$ cat src/rtl/apb_master_arbiter_pkg.sv
// Shared types for the APB master arbiter.
// Holds the transfer FSM states and index-width helper.
package apb_master_arbiter_pkg;

  typedef enum logic [1:0] {
    IDLE_ST,
    SETUP_ST,
    ACCESS_ST,
    DONE_ST
  } apb_master_states_e;

  function automatic int idx_w(input int n);
    return (n > 1) ? $clog2(n) : 1;
  endfunction

endpackage

$ cat src/rtl/apb_master_arbiter_rr.sv
// Round-robin grant selection, purely combinational.
// Rotates requests past last_grant, picks the lowest, rotates back.
module rr_arbiter
  import apb_master_arbiter_pkg::*;
#(
  parameter int NUM_REQ = 4,
  localparam int IW = idx_w(NUM_REQ)
) (
  input  logic [NUM_REQ-1:0] req,
  input  logic [IW-1:0]      last_grant,
  output logic [NUM_REQ-1:0] grant,
  output logic [IW-1:0]      grant_idx,
  output logic               any_grant
);

  logic [NUM_REQ-1:0] rot;
  logic [IW-1:0]      pos;
  logic               found;

  // rotate so that the requester after last_grant sits at bit 0
  always_comb begin
    rot = '0;
    for (int i = 0; i < NUM_REQ; i++) begin
      rot[i] = req[IW'((int'(last_grant) + 1 + i) % NUM_REQ)];
    end
  end

  // priority-encode the lowest set bit of the rotated vector
  always_comb begin
    pos   = '0;
    found = 1'b0;
    for (int i = NUM_REQ - 1; i >= 0; i--) begin
      if (rot[i]) begin
        pos   = IW'(i);
        found = 1'b1;
      end
    end
  end

  assign any_grant = found;
  assign grant_idx =
    IW'((int'(last_grant) + 1 + int'(pos)) % NUM_REQ);
  assign grant = found ? (NUM_REQ'(1) << grant_idx) : '0;

endmodule

$ cat src/rtl/apb_master_arbiter.sv
// Shares one APB master port among several requesters.
// Round-robin grant, then SETUP/ACCESS/DONE with optional timeout.
module apb_master_arbiter
  import apb_master_arbiter_pkg::*;
#(
  parameter int NUM_REQ     = 4,
  parameter int ADDR_W      = 32,
  parameter int DATA_W      = 32,
  parameter int TIMEOUT_CYC = 255
) (
  input  logic                      clk,
  input  logic                      rst,
  input  logic [NUM_REQ-1:0]        req_valid_i,
  output logic [NUM_REQ-1:0]        req_ready_o,
  input  logic [NUM_REQ-1:0]        req_write_i,
  input  logic [NUM_REQ*ADDR_W-1:0] req_addr_i,
  input  logic [NUM_REQ*DATA_W-1:0] req_wdata_i,
  output logic [NUM_REQ-1:0]        resp_valid_o,
  output logic [DATA_W-1:0]         resp_rdata_o,
  output logic                      resp_err_o,
  output logic                      psel_o,
  output logic                      penable_o,
  output logic                      pwrite_o,
  output logic [ADDR_W-1:0]         paddr_o,
  output logic [DATA_W-1:0]         pwdata_o,
  input  logic [DATA_W-1:0]         prdata_i,
  input  logic                      pready_i,
  input  logic                      pslverr_i
);

  localparam int IW = idx_w(NUM_REQ);
  localparam int CW =
    (TIMEOUT_CYC > 0) ? $clog2(TIMEOUT_CYC + 1) : 1;
  localparam bit TO_EN = (TIMEOUT_CYC != 0);
  localparam logic [CW-1:0] TO_LAST =
    CW'((TIMEOUT_CYC > 0) ? TIMEOUT_CYC - 1 : 0);
  localparam logic [IW-1:0] LAST_RST = IW'(NUM_REQ - 1);

  apb_master_states_e state;

  logic [IW-1:0]      last_grant;
  logic [IW-1:0]      cur_idx;
  logic [NUM_REQ-1:0] grant;
  logic [IW-1:0]      arb_idx;
  logic               any_grant;
  logic [CW-1:0]      cnt;
  logic               timed_out;

  rr_arbiter #(
    .NUM_REQ (NUM_REQ)
  ) u_rr (
    .req        (req_valid_i),
    .last_grant (last_grant),
    .grant      (grant),
    .grant_idx  (arb_idx),
    .any_grant  (any_grant)
  );

  // accept pulse mirrors the grant only while idle
  assign req_ready_o =
    (state == IDLE_ST && !rst) ? grant : '0;

  // counter hitting its last value means this cycle is the final wait
  assign timed_out = TO_EN && (cnt == TO_LAST);

  // transfer sequencer with registered APB and response outputs
  always_ff @(posedge clk) begin
    if (rst) begin
      state        <= IDLE_ST;
      psel_o       <= 1'b0;
      penable_o    <= 1'b0;
      pwrite_o     <= 1'b0;
      paddr_o      <= '0;
      pwdata_o     <= '0;
      resp_valid_o <= '0;
      resp_rdata_o <= '0;
      resp_err_o   <= 1'b0;
      last_grant   <= LAST_RST;
      cur_idx      <= '0;
      cnt          <= '0;
    end else begin
      unique case (state)
        IDLE_ST: begin
          if (any_grant) begin
            pwrite_o  <= req_write_i[arb_idx];
            paddr_o   <= req_addr_i[arb_idx*ADDR_W +: ADDR_W];
            pwdata_o  <= req_wdata_i[arb_idx*DATA_W +: DATA_W];
            cur_idx   <= arb_idx;
            psel_o    <= 1'b1;
            penable_o <= 1'b0;
            state     <= SETUP_ST;
          end
        end
        SETUP_ST: begin
          penable_o <= 1'b1;
          cnt       <= '0;
          state     <= ACCESS_ST;
        end
        ACCESS_ST: begin
          if (pready_i) begin
            resp_rdata_o <= pwrite_o ? '0 : prdata_i;
            resp_err_o   <= pslverr_i;
            resp_valid_o <= NUM_REQ'(1) << cur_idx;
            psel_o       <= 1'b0;
            penable_o    <= 1'b0;
            state        <= DONE_ST;
          end else if (timed_out) begin
            resp_rdata_o <= '0;
            resp_err_o   <= 1'b1;
            resp_valid_o <= NUM_REQ'(1) << cur_idx;
            psel_o       <= 1'b0;
            penable_o    <= 1'b0;
            state        <= DONE_ST;
          end else begin
            cnt <= cnt + 1'b1;
          end
        end
        DONE_ST: begin
          resp_valid_o <= '0;
          last_grant   <= cur_idx;
          state        <= IDLE_ST;
        end
        default: begin
          state <= IDLE_ST;
        end
      endcase
    end
  end

endmodule

$ cat config.mk
export PLATFORM = ihp-sg13g2
export DESIGN_NAME = apb_master_arbiter
export DESIGN_NICKNAME = d
export VERILOG_FILES = /design/src/rtl/apb_master_arbiter_pkg.sv /design/src/rtl/apb_master_arbiter_rr.sv /design/src/rtl/apb_master_arbiter.sv
export SDC_FILE = /design/constraint.sdc
export NUM_CORES = 1
export LEC_CHECK = 0
export BUFFER_PORTS_ARGS = -buffer_cell sg13g2_buf_2
export CORE_MARGIN = 20
export CORE_UTILIZATION = 43
export CTS_CLUSTER_DIAMETER = 120
export DETAILED_ROUTE_END_ITERATION = 10
export PLACE_DENSITY = 0.79
export RECOVER_POWER = 50
export SLEW_MARGIN = 20
export SYNTH_ARGS = -nofsm -noshare
export SYNTH_HDL_FRONTEND = slang
export SYNTH_SLANG_ARGS = --single-unit
$ cat constraint.sdc
create_clock -name clk -period 1.1 [get_ports clk]
set_input_delay 0 -clock clk [delete_from_list [all_inputs] [get_ports clk]]
set_output_delay 0 -clock clk [all_outputs]
set_load 0.005 [all_outputs]
==> impl_metrics.yaml, run 1 <==
status:
  status: "complete, but fails checks"
  violations: "max-fanout violations, negative setup slack"
synth:
  ys_seq_area_share_pct: 47.7
  yosysWarnings: 1
  synth_area_per_cell_um2: 17.4
  syn_area_um2: 12100
  ys_types: 34
  syn_inst: 696
  ys_ff_latch: 118
setup_path:
  setup.worst_path.start_class: "flip-flop"
  end_kind: "flip-flop"
  cpPeakStageDelay_ns: 0.42
  path_class: "reg2reg"
  crit_path_top_delay_cell: "a221oi_1"
  path_cells: "buf_8, nor2b_2, o21ai_1, o21ai_1, buf_2, buf_16, buf_16, a221oi_1, a221oi_1"
  r2r_slack_ns: -0.92
  cp.arrival_ns: 2.15
  worst-path-max-fanout: 8
  required_ns: 1.23
placed_design:
  port_buffers: 407
  gp_congestion: 0.690
  place_hpwl_mm: 35.2
timing:
  setup_ws_ns: -0.923
  drv_slew: 0
  max_freq_ghz: 0.494
  finClkSkew_ns: 0.0132
  setup_violations: 119
  tightest_slew_ns: 0.454
  post-route-period-util_pct: 184
  hold_viol: 0
  rsz0062_at_grt: "yes"
  drv_fanout: 1
  slew_headroom_pct: 81.9
  whs_ns: 0.0305
  final.min_clock_period_ns: 2.02
clocking:
  cts_tree: "built"
  clk_latency_ns: 0.39
  cts_root_buf: "buf_8"
  cts_made_buffers: 49
  cts_max_level: 5
  cts.sinks: 118
  clk_pin_slew_ns: 0.03
  cts_max_path_buffers: 3
floorplan:
  taps: 0
  die-area_um2: 43200
  pin_count: 408
  rows: 43
  core_um2: 27200
  initial_utilization_pct: 44.5
  fp.dieW_um: 208
  die_height_um: 208
layout:
  nNetsFinal: 2003
  fin_util_pct: 95.8
  drive_gt1_share_pct: 34.1
  area_delta_synth_final_pct: 115
  fill_cells: 316
  n_antenna_cell: 0
routing:
  via_per_inst: 7.86
  drc: 0
  first_pass_iters: 6
  first_iter_violations: 2478
  ant_nets: 0
  post_drt_wl_per_cell_um: 55.4
  vias: 13443
  routed_wl_mm: 94.8
job:
  max_cap_violations: 0
global_route:
  grt_util_all_layers_pct: 22.3
  grt_pass1_vias: 11480
  grt_first_pass_wirelength_mm: 102
  grt_antenna_before_repair: 0
  grt_max_degree: 17
  overflow: 0
pwr:
  ir_worst_vdd_mv: 8.38
  p_leak_uw: 0.507
  p_per_area_nw_per_um2: 700
min_path:
  hold_class: "in2reg"
==> per-stage QoR <==
| step | setup slack (ns) | power [µW] | TNS, ns | area [µm²] | std cells |
|---|---|---|---|---|---|
| final | -0.923 | 18200 | -58.27 | 26100 | 1711 |
| after global routing | -0.847 | 18300 | -55.65 | 26100 | 1711 |
| after CTS | -0.308 | 16100 | -15.26 | 24400 | 1662 |
| after detailed placement | -0.246 | 9120 | -13.02 | 17500 | 1305 |
| after global placement | -0.200 | 9060 | -10.41 | 17500 | 1305 |
| after floorplan | -0.00573 | 7780 | -0.0912 | 13000 | 813 |
==> worst max-delay path, delay by kind of cell (launching register included) <==
kind                   cells  cell delay, ns
AND/OR/NAND/NOR            1            0.15
flip-flops                 1            0.27
AO/OA/AOI/OAI              4            0.86
buffers and inverters      4            0.49
==> where the power goes <==
group          internal, µW  switching, µW
clock                  4350           2420
combinational          2350           2340
sequential             6400            390
==> worst paths after layout <==
check / start / end / depth (start not counted)
setup / recovery: last_grant[1]$_SDFFE_PP1P_ / paddr_o[24]$_SDFFE_PP0P_ / 9
hold / removal: req_wdata_i[58] / pwdata_o[26]$_SDFFE_PP0P_ / 3
setup reg to reg: last_grant[1]$_SDFFE_PP1P_ / paddr_o[24]$_SDFFE_PP0P_ / 9
hold reg to reg: resp_rdata_o[3]$_SDFFE_PP0P_ / resp_rdata_o[3]$_SDFFE_PP0P_ / 2
==> cells in the mapped netlist <==
cell      number  area share [%]
a221oi_1     132              16
buf_4         14             1.7
nor3_1        15             1.1
a21o_1         1            0.10
buf_1         20             1.2
mux2_1         3            0.45
a21oi_1       45             3.4
dfrbpq_1     118              48
nor2b_1        9            0.67
nor2_1        19             1.1
nor4_1         3            0.27
buf_8         22             4.3
tiehi          1           0.060
inv_1         75             3.4
xor2_1         1            0.12
nand3b_1       1            0.10
o21ai_1       11            0.82
buf_16         5             1.9
nand3_1       36             2.7
and2_2         1           0.090
nor2b_2        2            0.21
or4_1          1            0.12
buf_2         21             1.6
xnor2_1        1            0.12
nor2_2         2            0.18
nand4_1        1           0.090
and2_1         3            0.22
nand2b_2       2            0.24
nand2b_1       5            0.37
or2_1          5            0.37
a22oi_1       71             6.4
a21oi_2        1            0.12
nand2_1       46             2.8
or3_1          3            0.31
==> layer usage <==
layer / GRT usage, % / vias to the layer above / wire, µm
Metal5: 0.303 / - / 3410
Metal4: 7.36 / 389 / 22200
Metal3: 33.6 / 2253 / 36700
Metal2: 50.5 / 6158 / 32500
Metal1: - / 4643 / -
==> registers in the layout, summed over array words and instances (netlist names) <==
register and flops:
penable_o 1, paddr_o 32, resp_rdata_o 32, cnt 8, pwdata_o 32, cur_idx 2, state 2, last_grant 2
pwrite_o 1, resp_err_o 1, psel_o 1, resp_valid_o 4
==> what timing repair did <==
| action | 4_1_cts | 5_1_grt |
|---|---|---|
| setup buffers | 21 | 50 |
| resized for setup | 62 | 144 |
| hold buffers | 278 | 11 |
| endpoints found under the setup margin | 100 | 115 |
| pin swaps | 138 | 122 |
| hold endpoints to repair | 102 | 11 |
==> layout by cell type (no fill, tap or decap), drive strengths merged, types with 3 or more instances in the layout <==
cell type / n
buf: 681
dlygate4sd3: 289
a221oi: 132
tiehi: 118
dfrbpq: 118
inv: 85
a22oi: 71
nand2: 46
a21oi: 46
nand3: 36
nor2: 21
nor3: 15
o21ai: 11
nor2b: 11
nand2b: 7
or2: 5
and2: 4
mux2: 3
nor4: 3
or3: 3
==> layout make-up <==
| cell class | instances | area (µm²) | area share [%] |
|---|---|---|---|
| Sequential cell | 118 | 5800 | 22.2 |
| Tie cell | 118 | 856 | 3.28 |
| Inverter | 75 | 445 | 1.70 |
| Clock inverter | 10 | 54.4 | 0.209 |
| Multi-Input combinational cell | 420 | 4830 | 18.5 |
| Timing Repair Buffer | 921 | 12600 | 48.3 |
| Clock buffer | 49 | 1500 | 5.77 |
==> cells by family (layout without fill, tap and decap cells) <==
| kind of cell | count (synthesis) | in the layout | synth area share [%] |
|---|---|---|---|
| compound gates | 261 | 261 | 26.6 |
| buf+inv | 157 | 1055 | 14.0 |
| simple gates | 154 | 154 | 11.0 |
| flops | 118 | 118 | 47.7 |
| mux | 3 | 3 | 0.449 |
| xor+xnor | 2 | 2 | 0.240 |
| other cells | 1 | 118 | 0.0599 |
(Power assumes the default switching activity.)
==> run 2, diff against run 1 <==
--- a/config.mk
+++ b/config.mk
@@ -5,12 +5,13 @@
 export SDC_FILE = /design/constraint.sdc
 export NUM_CORES = 1
 export LEC_CHECK = 0
+export ABC_AREA = 1
 export BUFFER_PORTS_ARGS = -buffer_cell sg13g2_buf_2
 export CORE_MARGIN = 20
-export CORE_UTILIZATION = 43
+export CORE_UTILIZATION = 50
 export CTS_CLUSTER_DIAMETER = 120
 export DETAILED_ROUTE_END_ITERATION = 10
-export PLACE_DENSITY = 0.79
+export PLACE_DENSITY = 0.84
 export RECOVER_POWER = 50
 export SLEW_MARGIN = 20
 export SYNTH_ARGS = -nofsm -noshare
==> constraint.sdc (replaced) <==
create_clock -name clk -period 1.99 [get_ports clk]
set_input_delay 0 -clock clk [delete_from_list [all_inputs] [get_ports clk]]
set_output_delay 0 -clock clk [all_outputs]
set_load 0.005 [all_outputs]
==> impl_metrics.yaml, run 2 <==
status:
  status: "complete, but fails checks"
  violations: "max-fanout violations, negative setup slack"
floorplan:
  core_um2: 27400
  die-area_um2: 43600
  rows: 43
  taps: 0
  fp.dieW_um: 209
  pin_count: 408
  initial_utilization_pct: 52.0
  die_height_um: 209
setup_path:
  r2r_slack_ns: -0.35
  required_ns: 2.22
  cp.arrival_ns: 2.57
  r2r-start: "last_grant[0]$_SDFFE_PP1P_"
  r2r_cells: 17
  end_kind: "flip-flop"
  endpoint: "pwdata_o[7]$_SDFFE_PP0P_"
  setup.worst_path.start_class: "flip-flop"
  critPathLaunch: "last_grant[0]$_SDFFE_PP1P_"
  worst-path-max-fanout: 8
  path_class: "reg2reg"
  reg2reg_to: "pwdata_o[7]$_SDFFE_PP0P_"
layout:
  final_cell_mix: "341 x buf_2, 295 x dlygate4sd3_1, 235 x nand2_1"
  reg_top3: "paddr_o: 32 flops, pwdata_o: 32 flops, resp_rdata_o: 32 flops"
  layout.cells.most_common: "buf_2"
  nNetsFinal: 2361
  n_antenna_cell: 0
  design_area_um2: 25900
  drive_gt1_share_pct: 24.0
  area_delta_synth_final_pct: 81.7
synth:
  synth_most_common_cell: "nand2_1"
  synth_area_per_cell_um2: 12.8
  yosysWarnings: 1
  syn_area_um2: 14200
  ys_ff_latch: 118
  ys_seq_area_share_pct: 40.6
  synth_top_area_share_pct: 40.6
  synthFlopType: "dfrbpq_1"
  ys_types: 25
  synthTopCellsByArea: "dfrbpq_1 41%, nand2_1 13%, nand3_1 8.9%, a21oi_1 7.3%, nor2_1 5.6%"
  syn_inst: 1116
  synthTopCellsByCount: "247 x nand2_1, 139 x nand3_1, 118 x dfrbpq_1, 114 x a21oi_1, 109 x nor2_1"
  synth_area_leader_cell: "dfrbpq_1"
timing:
  drv_fanout: 1
  tightest_slew_ns: 0.329
  drv_slew: 0
  final.min_clock_period_ns: 2.34
  slew_headroom_pct: 86.9
  rsz0062_at_grt: "yes"
  hold_viol: 0
  setup_violations: 69
  post-route-period-util_pct: 117
  setup_ws_ns: -0.346
  finClkSkew_ns: 0.0208
  max_freq_ghz: 0.428
pwr:
  ir_worst_vdd_mv: 12.7
  p_leak_uw: 0.450
  p_per_area_nw_per_um2: 483
placed_design:
  port_buffers: 407
  dpl-instance-area_um2: 18900
  place_hpwl_mm: 38.2
  dp_slack_ns: 0.0801
  gp_congestion: 0.652
routing:
  routed_wl_mm: 92.3
  drc: 0
  first_iter_violations: 2587
  wl_metal4_mm: 22.7
  via_per_inst: 7.48
  ant_nets: 0
  vias: 15471
  dr_wl_metal3_mm: 34.5
  post_drt_wl_per_cell_um: 44.6
  wl_metal2_mm: 32.1
  first_pass_iters: 7
job:
  max_cap_violations: 0
global_route:
  grt_pass1_vias: 13262
  grt_util_all_layers_pct: 22.4
  grt_antenna_before_repair: 0
  grt_first_pass_wirelength_mm: 108
  overflow: 0
  grt_max_degree: 17
clocking:
  cts_max_path_buffers: 3
  cts_root_buf: "buf_8"
  cts_tree: "built"
  cts_made_buffers: 49
  cts_max_level: 5
  cts.sinks: 118
  clk_latency_ns: 0.39
  clk_pin_slew_ns: 0.03
min_path:
  hp-start: "pready_i"
  hold_class: "in2reg"
run 2: cell count changes after synthesis, sizes merged, moves of 4 or more:
cell    previous run  this run
nand2             46       258
a221oi           132         2
nand3             36       139
nor2              21       112
a22oi             71         0
a21oi             46       114
nand4              1        66
nor2b             11        67
nor3              15        42
inv               75        91
buf               82        91
nand2b             7         1
or2                5         0
and2               4         0
run 2: worst min-delay path by stage:
| stage | cells after the start | slack [ns] | endpoint |
|---|---|---|---|
| floorplan | 2 | 0.12 | resp_rdata_o[0]$_SDFFE_PP0P_ |
| global placement | 3 | 0.19 | resp_rdata_o[8]$_SDFFE_PP0P_ |
| detailed placement | 3 | 0.19 | resp_rdata_o[12]$_SDFFE_PP0P_ |
| CTS | 5 | 0.004 | resp_rdata_o[24]$_SDFFE_PP0P_ |
| global route | 5 | 0.06 | resp_rdata_o[23]$_SDFFE_PP0P_ |
| finish | 5 | 0.05 | resp_rdata_o[2]$_SDFFE_PP0P_ |
run 2: kinds of logic after synthesis:
family	after synthesis	synth area share (%)
xor gates and xnor gates	2	0.204
AOI/OAI and AO/OA	126	8.10
DFF	118	40.6
buffers and inverters	182	10.7
and+or+nand+nor	687	40.3
other	1	0.0509
run 2: power by group:
group,switching (µW),internal (µW)
Combinational,2900,1800
Clock,1210,2400
Sequential,323,3860
run 2: final cells by class:
| type | count | area, µm² |
|---|---|---|
| Inverter | 91 | 504 |
| Timing Repair Buffer | 868 | 10100 |
| Clock inverter | 10 | 54.4 |
| Tie cell | 118 | 856 |
| Sequential cell | 118 | 5780 |
| Multi-Input combinational cell | 815 | 7090 |
| Clock buffer | 49 | 1500 |
| Fill cell | 471 | 1500 |
run 2: layer usage:
metal,track usage (%),share of wire (%)
Metal5,0.458,3.2
Metal4,9.34,25
Metal3,31.9,37
Metal2,51.1,35
run 2: per-stage QoR:
step           hold WS [ns]  utilization [%]  total power, µW  cells  TNS, ns
2_1_floorplan         0.123                -             5900   1233        0
3_3_place_gp          0.191             69.0             6930   1686        0
3_5_place_dp          0.194             69.0             7030   1687        0
4_1_cts             0.00368             92.3            10800   2041        0
5_1_grt              0.0642             94.5            12600   2069   -12.74
6_report             0.0512             94.5            12500   2069   -10.92
run 2: timing repair:
action | in CTS | in global routing
endpoints found under the hold margin | 100 | 0
gates resized for setup | 2 | 141
pin swaps | 0 | 35
setup buffers | 0 | 29
setup endpoints to repair | 1 | 69
hold buffers | 295 | 0
run 2: critical path, stage by stage, from the launching register on:
cell,delay [ns]
dfrbpq_2,0.23
buf_8,0.10
xnor2_1,0.16
nand2_1,0.13
nand2_2,0.09
nand2_2,0.12
nand2_2,0.08
nand2_1,0.10
nand2_2,0.07
nand2_2,0.12
nand2_2,0.10
buf_1,0.11
buf_8,0.09
buf_4,0.15
nand3_1,0.21
nand2_1,0.12
nor2_1,0.09
nor2b_1,0.11
